[src/rtl/ssd1309_pkg.sv]
// -----------------------------------------------------------------------------
// ssd1309_pkg
// Shared definitions for the SSD1309 4-wire SPI link: command opcodes issued
// by the OLED driver, addressing-mode encoding, receiver decoder states and
// framebuffer address field widths.
// -----------------------------------------------------------------------------
package ssd1309_pkg;

  // Command opcodes (driver and receiver agree on these)
  localparam logic [7:0] OP_DISP_OFF = 8'hAE;
  localparam logic [7:0] OP_DISP_ON  = 8'hAF;
  localparam logic [7:0] OP_CLKDIV   = 8'hD5;
  localparam logic [7:0] OP_CONTRAST = 8'h81;
  localparam logic [7:0] OP_MODE     = 8'h20;
  localparam logic [7:0] OP_COLADDR  = 8'h21;
  localparam logic [7:0] OP_PAGEADDR = 8'h22;

  // Framebuffer address fields: {page, col}
  localparam int COL_W  = 7;
  localparam int PAGE_W = 3;

  // Last bit index of a serial byte
  localparam logic [2:0] LAST_BIT = 3'd7;

  // Memory addressing modes; the reserved code behaves like page mode
  typedef enum logic [1:0] {
    AM_HORIZ = 2'd0,
    AM_VERT  = 2'd1,
    AM_PAGE  = 2'd2,
    AM_RSVD  = 2'd3
  } addr_mode_e;

  // Command decoder states; argument states wait for the next command byte
  typedef enum logic [2:0] {
    ST_IDLE      = 3'd0,
    ST_ARG_MODE  = 3'd1,
    ST_ARG1_SKIP = 3'd2,
    ST_COL_S     = 3'd3,
    ST_COL_E     = 3'd4,
    ST_PAGE_S    = 3'd5,
    ST_PAGE_E    = 3'd6
  } dec_state_e;

endpackage

[src/rtl/ssd1309_rx_spi_byte_rx.sv]
// -----------------------------------------------------------------------------
// spi_byte_rx
// Oversampling SPI byte receiver. Synchronises cs/dc/sclk/mosi/oled_rst,
// detects sclk rising edges while cs is low, shifts bits MSB-first and
// captures dc on the 8th edge.
// Ports:
//   clk, rst     system clock, synchronous active-high reset
//   oled_rst     panel reset pin (active-low, asynchronous to clk)
//   cs,dc,sclk,mosi  raw SPI pins
//   panel_rst    combined reset (rst or synchronised oled_rst low)
//   byte_o       last completed byte
//   is_data      dc level captured with byte_o
//   valid        one-cycle pulse per completed byte
// -----------------------------------------------------------------------------
module spi_byte_rx
  import ssd1309_pkg::*;
#(
  parameter int SYNC_STAGES = 2
) (
  input  logic       clk,
  input  logic       rst,
  input  logic       oled_rst,
  input  logic       cs,
  input  logic       dc,
  input  logic       sclk,
  input  logic       mosi,
  output logic       panel_rst,
  output logic [7:0] byte_o,
  output logic       is_data,
  output logic       valid
);

  logic [SYNC_STAGES-1:0] orst_sync_q, orst_sync_d;
  logic [SYNC_STAGES-1:0] cs_sync_q, cs_sync_d;
  logic [SYNC_STAGES-1:0] dc_sync_q, dc_sync_d;
  logic [SYNC_STAGES-1:0] sclk_sync_q, sclk_sync_d;
  logic [SYNC_STAGES-1:0] mosi_sync_q, mosi_sync_d;
  logic                   sclk_prev_q, sclk_prev_d;
  logic [2:0]             bit_cnt_q, bit_cnt_d;
  logic [6:0]             shift_q, shift_d;
  logic [7:0]             byte_q, byte_d;
  logic                   is_data_q, is_data_d;
  logic                   valid_q, valid_d;

  logic cs_s, dc_s, sclk_s, mosi_s, sclk_rise, soft_rst;

  assign cs_s      = cs_sync_q[SYNC_STAGES-1];
  assign dc_s      = dc_sync_q[SYNC_STAGES-1];
  assign sclk_s    = sclk_sync_q[SYNC_STAGES-1];
  assign mosi_s    = mosi_sync_q[SYNC_STAGES-1];
  assign sclk_rise = sclk_s & ~sclk_prev_q;
  // The panel reset pin acts exactly like rst once synchronised
  assign soft_rst  = rst | ~orst_sync_q[SYNC_STAGES-1];

  assign panel_rst = soft_rst;
  assign byte_o    = byte_q;
  assign is_data   = is_data_q;
  assign valid     = valid_q;

  // Next-state for synchronisers, edge detector and shift register
  always_comb begin
    orst_sync_d = {orst_sync_q[SYNC_STAGES-2:0], oled_rst};
    cs_sync_d   = {cs_sync_q[SYNC_STAGES-2:0], cs};
    dc_sync_d   = {dc_sync_q[SYNC_STAGES-2:0], dc};
    sclk_sync_d = {sclk_sync_q[SYNC_STAGES-2:0], sclk};
    mosi_sync_d = {mosi_sync_q[SYNC_STAGES-2:0], mosi};
    sclk_prev_d = sclk_s;
    bit_cnt_d   = bit_cnt_q;
    shift_d     = shift_q;
    byte_d      = byte_q;
    is_data_d   = is_data_q;
    valid_d     = 1'b0;
    if (cs_s) begin
      // Deselect drops any partial byte
      bit_cnt_d = 3'd0;
    end else if (sclk_rise) begin
      if (bit_cnt_q == LAST_BIT) begin
        // Seven earlier bits sit in shift_q; the eighth comes straight from mosi
        byte_d    = {shift_q, mosi_s};
        is_data_d = dc_s;
        valid_d   = 1'b1;
        bit_cnt_d = 3'd0;
      end else begin
        shift_d   = {shift_q[5:0], mosi_s};
        bit_cnt_d = bit_cnt_q + 3'd1;
      end
    end else begin
      bit_cnt_d = bit_cnt_q;
    end
  end

  // oled_rst synchroniser, cleared only by the system reset
  always_ff @(posedge clk) begin
    if (rst) begin
      orst_sync_q <= {SYNC_STAGES{1'b1}};
    end else begin
      orst_sync_q <= orst_sync_d;
    end
  end

  // Pin synchronisers and byte assembly state
  always_ff @(posedge clk) begin
    if (soft_rst) begin
      cs_sync_q   <= {SYNC_STAGES{1'b1}};
      dc_sync_q   <= {SYNC_STAGES{1'b0}};
      sclk_sync_q <= {SYNC_STAGES{1'b0}};
      mosi_sync_q <= {SYNC_STAGES{1'b0}};
      sclk_prev_q <= 1'b0;
      bit_cnt_q   <= 3'd0;
      shift_q     <= 7'd0;
      byte_q      <= 8'd0;
      is_data_q   <= 1'b0;
      valid_q     <= 1'b0;
    end else begin
      cs_sync_q   <= cs_sync_d;
      dc_sync_q   <= dc_sync_d;
      sclk_sync_q <= sclk_sync_d;
      mosi_sync_q <= mosi_sync_d;
      sclk_prev_q <= sclk_prev_d;
      bit_cnt_q   <= bit_cnt_d;
      shift_q     <= shift_d;
      byte_q      <= byte_d;
      is_data_q   <= is_data_d;
      valid_q     <= valid_d;
    end
  end

endmodule

[src/rtl/ssd1309_rx.sv]
// -----------------------------------------------------------------------------
// ssd1309_rx
// Panel-side SSD1309 4-wire SPI receiver: decodes the driver's command subset
// and turns data bytes into framebuffer writes with auto-increment addressing.
// Ports:
//   clk, rst      system clock (>= 4x sclk), synchronous active-high reset
//   oled_rst      panel reset pin, active-low
//   cs,dc,sclk,mosi  SPI link from the driver
//   fb_we/fb_addr/fb_data  framebuffer write port, addr = {page, col}
//   display_on    display enable from 0xAF/0xAE
//   addr_mode     0 horizontal, 1 vertical, 2/3 page
//   frame_done    pulse with the write that wraps the whole window
//   byte_valid/byte_out  debug view of every received byte
// -----------------------------------------------------------------------------
module ssd1309_rx
  import ssd1309_pkg::*;
#(
  parameter int SYNC_STAGES = 2,
  parameter int COLS        = 128,
  parameter int PAGES       = 8
) (
  input  logic       clk,
  input  logic       rst,
  input  logic       oled_rst,
  input  logic       cs,
  input  logic       dc,
  input  logic       sclk,
  input  logic       mosi,
  output logic       fb_we,
  output logic [9:0] fb_addr,
  output logic [7:0] fb_data,
  output logic       display_on,
  output logic [1:0] addr_mode,
  output logic       frame_done,
  output logic       byte_valid,
  output logic [7:0] byte_out
);

  localparam logic [COL_W-1:0]  COL_LAST  = COL_W'(COLS - 1);
  localparam logic [PAGE_W-1:0] PAGE_LAST = PAGE_W'(PAGES - 1);

  logic       panel_rst, rx_is_data, rx_valid;
  logic [7:0] rx_byte;

  dec_state_e        state_q, state_d;
  addr_mode_e        addr_mode_q, addr_mode_d;
  logic              display_on_q, display_on_d;
  logic [COL_W-1:0]  col_start_q, col_start_d, col_end_q, col_end_d, col_q, col_d;
  logic [PAGE_W-1:0] page_start_q, page_start_d, page_end_q, page_end_d, page_q, page_d;
  logic              fb_we_q, fb_we_d, frame_done_q, frame_done_d;
  logic [9:0]        fb_addr_q, fb_addr_d;
  logic [7:0]        fb_data_q, fb_data_d;

  spi_byte_rx #(.SYNC_STAGES(SYNC_STAGES)) u_rx (
    .clk       (clk),
    .rst       (rst),
    .oled_rst  (oled_rst),
    .cs        (cs),
    .dc        (dc),
    .sclk      (sclk),
    .mosi      (mosi),
    .panel_rst (panel_rst),
    .byte_o    (rx_byte),
    .is_data   (rx_is_data),
    .valid     (rx_valid)
  );

  assign fb_we      = fb_we_q;
  assign fb_addr    = fb_addr_q;
  assign fb_data    = fb_data_q;
  assign display_on = display_on_q;
  assign addr_mode  = addr_mode_q;
  assign frame_done = frame_done_q;
  assign byte_valid = rx_valid;
  assign byte_out   = rx_byte;

  // Command decoder, write strobe and write-pointer advance
  always_comb begin
    state_d      = state_q;
    addr_mode_d  = addr_mode_q;
    display_on_d = display_on_q;
    col_start_d  = col_start_q;
    col_end_d    = col_end_q;
    page_start_d = page_start_q;
    page_end_d   = page_end_q;
    col_d        = col_q;
    page_d       = page_q;
    fb_we_d      = 1'b0;
    frame_done_d = 1'b0;
    fb_addr_d    = fb_addr_q;
    fb_data_d    = fb_data_q;
    if (rx_valid && rx_is_data) begin
      // Data never disturbs a pending command argument
      fb_we_d   = 1'b1;
      fb_addr_d = {page_q, col_q};
      fb_data_d = rx_byte;
      case (addr_mode_q)
        AM_HORIZ: begin
          if (col_q == col_end_q) begin
            col_d = col_start_q;
            if (page_q == page_end_q) begin
              page_d       = page_start_q;
              frame_done_d = 1'b1;
            end else begin
              page_d = page_q + 3'd1;
            end
          end else begin
            col_d = col_q + 7'd1;
          end
        end
        AM_VERT: begin
          if (page_q == page_end_q) begin
            page_d = page_start_q;
            if (col_q == col_end_q) begin
              col_d        = col_start_q;
              frame_done_d = 1'b1;
            end else begin
              col_d = col_q + 7'd1;
            end
          end else begin
            page_d = page_q + 3'd1;
          end
        end
        default: begin
          // Page mode (and reserved code): column wraps within the page
          if (col_q == col_end_q) begin
            col_d = col_start_q;
          end else begin
            col_d = col_q + 7'd1;
          end
        end
      endcase
    end else if (rx_valid) begin
      case (state_q)
        ST_IDLE: begin
          case (rx_byte)
            OP_DISP_OFF: display_on_d = 1'b0;
            OP_DISP_ON:  display_on_d = 1'b1;
            OP_CLKDIV:   state_d = ST_ARG1_SKIP;
            OP_CONTRAST: state_d = ST_ARG1_SKIP;
            OP_MODE:     state_d = ST_ARG_MODE;
            OP_COLADDR:  state_d = ST_COL_S;
            OP_PAGEADDR: state_d = ST_PAGE_S;
            default:     state_d = ST_IDLE;
          endcase
        end
        ST_ARG_MODE: begin
          addr_mode_d = addr_mode_e'(rx_byte[1:0]);
          state_d     = ST_IDLE;
        end
        ST_ARG1_SKIP: state_d = ST_IDLE;
        ST_COL_S: begin
          col_start_d = rx_byte[6:0];
          state_d     = ST_COL_E;
        end
        ST_COL_E: begin
          col_end_d = rx_byte[6:0];
          col_d     = col_start_q;
          state_d   = ST_IDLE;
        end
        ST_PAGE_S: begin
          page_start_d = rx_byte[2:0];
          state_d      = ST_PAGE_E;
        end
        ST_PAGE_E: begin
          page_end_d = rx_byte[2:0];
          page_d     = page_start_q;
          state_d    = ST_IDLE;
        end
        default: state_d = ST_IDLE;
      endcase
    end else begin
      state_d = state_q;
    end
  end

  // Decoder/pointer registers and registered framebuffer outputs
  always_ff @(posedge clk) begin
    if (panel_rst) begin
      state_q      <= ST_IDLE;
      addr_mode_q  <= AM_PAGE;
      display_on_q <= 1'b0;
      col_start_q  <= 7'd0;
      col_end_q    <= COL_LAST;
      page_start_q <= 3'd0;
      page_end_q   <= PAGE_LAST;
      col_q        <= 7'd0;
      page_q       <= 3'd0;
      fb_we_q      <= 1'b0;
      frame_done_q <= 1'b0;
      fb_addr_q    <= 10'd0;
      fb_data_q    <= 8'd0;
    end else begin
      state_q      <= state_d;
      addr_mode_q  <= addr_mode_d;
      display_on_q <= display_on_d;
      col_start_q  <= col_start_d;
      col_end_q    <= col_end_d;
      page_start_q <= page_start_d;
      page_end_q   <= page_end_d;
      col_q        <= col_d;
      page_q       <= page_d;
      fb_we_q      <= fb_we_d;
      frame_done_q <= frame_done_d;
      fb_addr_q    <= fb_addr_d;
      fb_data_q    <= fb_data_d;
    end
  end

endmodule

[config.mk]
export PLATFORM = ihp-sg13g2
export DESIGN_NAME = ssd1309_rx
export DESIGN_NICKNAME = d
export VERILOG_FILES = /design/src/rtl/ssd1309_pkg.sv /design/src/rtl/ssd1309_rx_spi_byte_rx.sv /design/src/rtl/ssd1309_rx.sv
export SDC_FILE = /design/constraint.sdc
export NUM_CORES = 1
export LEC_CHECK = 0
export ABC_AREA = 1
export BUFFER_PORTS_ARGS = -buffer_cell sg13g2_buf_2
export CAP_MARGIN = 20
export CORE_AREA = 24 24 160 163
export DETAILED_ROUTE_END_ITERATION = 7
export DIE_AREA = 0 0 184 187
export GPL_TIMING_DRIVEN = 0
export PLACE_DENSITY = 0.56
export SETUP_SLACK_MARGIN = 0.5
export SLEW_MARGIN = 30
export SYNTH_ARGS = -nofsm -noshare
export SYNTH_HDL_FRONTEND = slang
export SYNTH_SLANG_ARGS = --single-unit
export TNS_END_PERCENT = 30
[constraint.sdc]
create_clock -name clk -period 1.2 [get_ports clk]
set_input_delay 0.12 -clock clk [delete_from_list [all_inputs] [get_ports clk]]
set_output_delay 0.12 -clock clk [all_outputs]
set_load 0.01 [all_outputs]
==> out/results.ini <==
[clock_network]
cts_buffer_depth=2
cts_tree=built
clk_pin_slew_ns=0.03
root_buffer=buf_4
cts_max_level=4
cts_buffers=17
clkSinkCount=87
clk_latency_ns=0.34

[synthesis]
synth_compound_area_share_pct=16.8
ys.flop_type=dfrbpq_1
yosys_warnings=1
synth_cell_types=28
postSynthAreaPerCell_sq_um=16.4
yosys.area_share.xor_xnor_pct=2.61
synth_comb_area_leader=compound AO/OA/AOI/OAI gates
syn_inst=441
ys_seq_area_share_pct=58.9
synth_mux_area_share_pct=0
yosys.area_share.simple_pct=15.4
synth-seq-cells=87
syn_area_sq_um=7240

[critical_path]
crit_path_end_kind=register
cp-start-kind=register
cp.buffers_inverters=3
worstPathRequired_ns=1.41
path_class=reg2reg
cp_top_family=simple AND/OR/NAND/NOR gates
crit_fanout=5
worst_path_max_delay_cell=dfrbpq_2
crit_path_cell_trace=nor2_2 > buf_1 > buf_2 > nand2_2 > nor2_2 > nand4_1 > nand2_1 > inv_2 > nand2_1 > nor2_1 > nor2_1
worstPathArrival_ns=1.37
critPathMaxStageDelay_ns=0.20

[timing]
fin_crit_ns=1.16
finClkSkew_ns=0.00714
setup_ws_ns=0.0412
rsz0062_at_grt=true
relSlewSlack_pct=92.2
min_period_over_period_pct=96.6
hold_viol=0
worst_slew_pin_slew_ns=0.197
hold_ws_ns=0.170
max_freq_mhz=863
drv_fanout=1
setup-violations-final=0
setup_tns_ns=0
slew_violations=0

[place]
place_ws_ns=-0.263
dp_hpwl_mm=10.8
gp_congestion=0.491
port_buffers=38

[route]
antenna_left=0
dr_total_vias=3691
drtIter0Drc=211
firstDrtPassIters=4
wl_per_cell_microns=22.9
finalWirelength_mm=16.2
drc=0
via_per_inst=5.24

[floorplan]
core-area_sq_um=18500
fp.dieW_microns=184
ioPinCount=39
start_util_pct=39.2
rows=36
dieHeight_microns=187
die-area_sq_um=34400
nWellTaps=0

[worst_hold_path]
holdCritPathClass=in2reg

[flow_run]
max_cap_violations=0

[status]
outcome=finished with violations
violations=max-fanout violations

[global_route]
antenna_found_initial=0
grt_pass1_wl_mm=23.9
grt_max_degree=17
grt.total_usage_pct=6.26
overflow=0
grt_pass1_vias=3650

[cells_and_area]
drive_gt1_share_pct=28.5
antenna_cells=0
area_delta_synth_final_pct=45.7
nets=699

[power_and_ir_drop]
pwr_density_cell_nw_per_um2=566
irDropWorstVdd_uv=22000
p_total_mw=5.97
leakagePower_nw=572

-- where the power goes --
group / total (mW) / internal [mW] / switching, mW
Sequential: 3.88 / 3.87 / 0.00369
Clock: 1.88 / 1.09 / 0.791
Combinational: 0.211 / 0.0992 / 0.112
-- placed cells by master (no fill, tap or decap), types with 17 or more instances in the layout --
| master | instances |
|---|---|
| a21oi_1 | 47 |
| a21oi_2 | 20 |
| buf_1 | 74 |
| buf_2 | 58 |
| buf_8 | 34 |
| dfrbpq_1 | 65 |
| dfrbpq_2 | 22 |
| inv_1 | 54 |
| nand2_1 | 31 |
| nand3_1 | 17 |
| o21ai_1 | 63 |
| tiehi | 87 |
-- logic make-up (layout without fill, tap and decap cells) --
logic type	after synthesis	after routing
AOI/OAI and AO/OA	133	133
DFF	87	87
xor gates and xnor gates	13	13
and+or+nand+nor	132	132
buffers and inverters	75	253
other	1	87
-- cell type report --
class	count	area, sq um
clock inverters	9	49.0
repair buffers	146	1660
plain buffers	17	352
clock buffers	23	435
fillers	977	7940
multi-input cells	278	2770
flip-flops and latches	87	4300
inverters	58	357
tie cells	87	631
-- per-layer routing --
layer   wire (microns)  up-vias  track usage (%)  part of all wire [%]
Metal4             607        0            0.240                   3.8
Metal2            9370     1619             16.9                    58
Metal3            6190      111             8.92                    38
Metal5               0        -                0                     0
Metal1               -     1961                -                     -
-- worst paths after layout --
kind | startpoint | endpoint | slack [ns] | cells past startpoint
hold / removal | rst | page_start_q[0] | 0.17 | 7
hold reg to reg | u_rx.dc_sync_q[0] | u_rx.dc_sync_q[1] | 0.26 | 1
setup reg to reg | state_q[1] | state_q[1] | 0.04 | 11
setup / recovery | state_q[1] | state_q[1] | 0.04 | 11
-- Yosys cell counts, types with 4 or more instances --
cell       n  area share, %
dfrbpq_1  87             59
a21oi_1   67            8.4
o21ai_1   63            7.9
inv_1     57            4.3
nand2_1   41            4.1
nor2_1    30            3.0
nand3_1   17            2.1
nor3_1    12            1.5
xnor2_1   12            2.4
buf_1     11            1.1
nor2b_1   11            1.4
buf_2      6           0.75
nand2b_1   6           0.75
nand2_2    4           0.60
-- flip-flops by register name, indices dropped and copies added (netlist names), 2 cells and up --
signal and flops:
state_q 3, col_end_q 7, u_rx.bit_cnt_q 3, page_end_q 3, col_q 7, page_start_q 3
u_rx.byte_o 8, u_rx.mosi_sync_q 2, u_rx.dc_sync_q 2, u_rx.orst_sync_q 2, page_q 3, u_rx.sclk_sync_q 2
addr_mode 2, u_rx.cs_sync_q 2, col_start_q 7, u_rx.shift_q 7, fb_data 8, fb_addr 10
-- timing repair --
item                                    4_1_cts  5_1_grt
pin swaps                                    22       27
endpoints found under the setup margin      117      117
hold buffers                                  6        0
setup buffers                                54       29
hold endpoints to repair                      6        0
gates resized for setup                     107       48
-- worst min-delay path, cell delays in order --
cell	delay [ns]
buf_2	0.05
inv_1	0.04
nand2_2	0.05
inv_2	0.04
buf_8	0.09
o21ai_1	0.04
a21oi_1	0.03
-- metrics by stage --
stage / instance area, sq um / utilization (%) / instances
after floorplan: 7960 / - / 527
after global placement: 8300 / 44.9 / 565
after CTS: 10100 / 54.4 / 676
after detailed placement: 8440 / 45.7 / 584
final: 10500 / 57.1 / 705
after global routing: 10500 / 57.1 / 705
No activity file was read; power rests on OpenSTA's default activity.
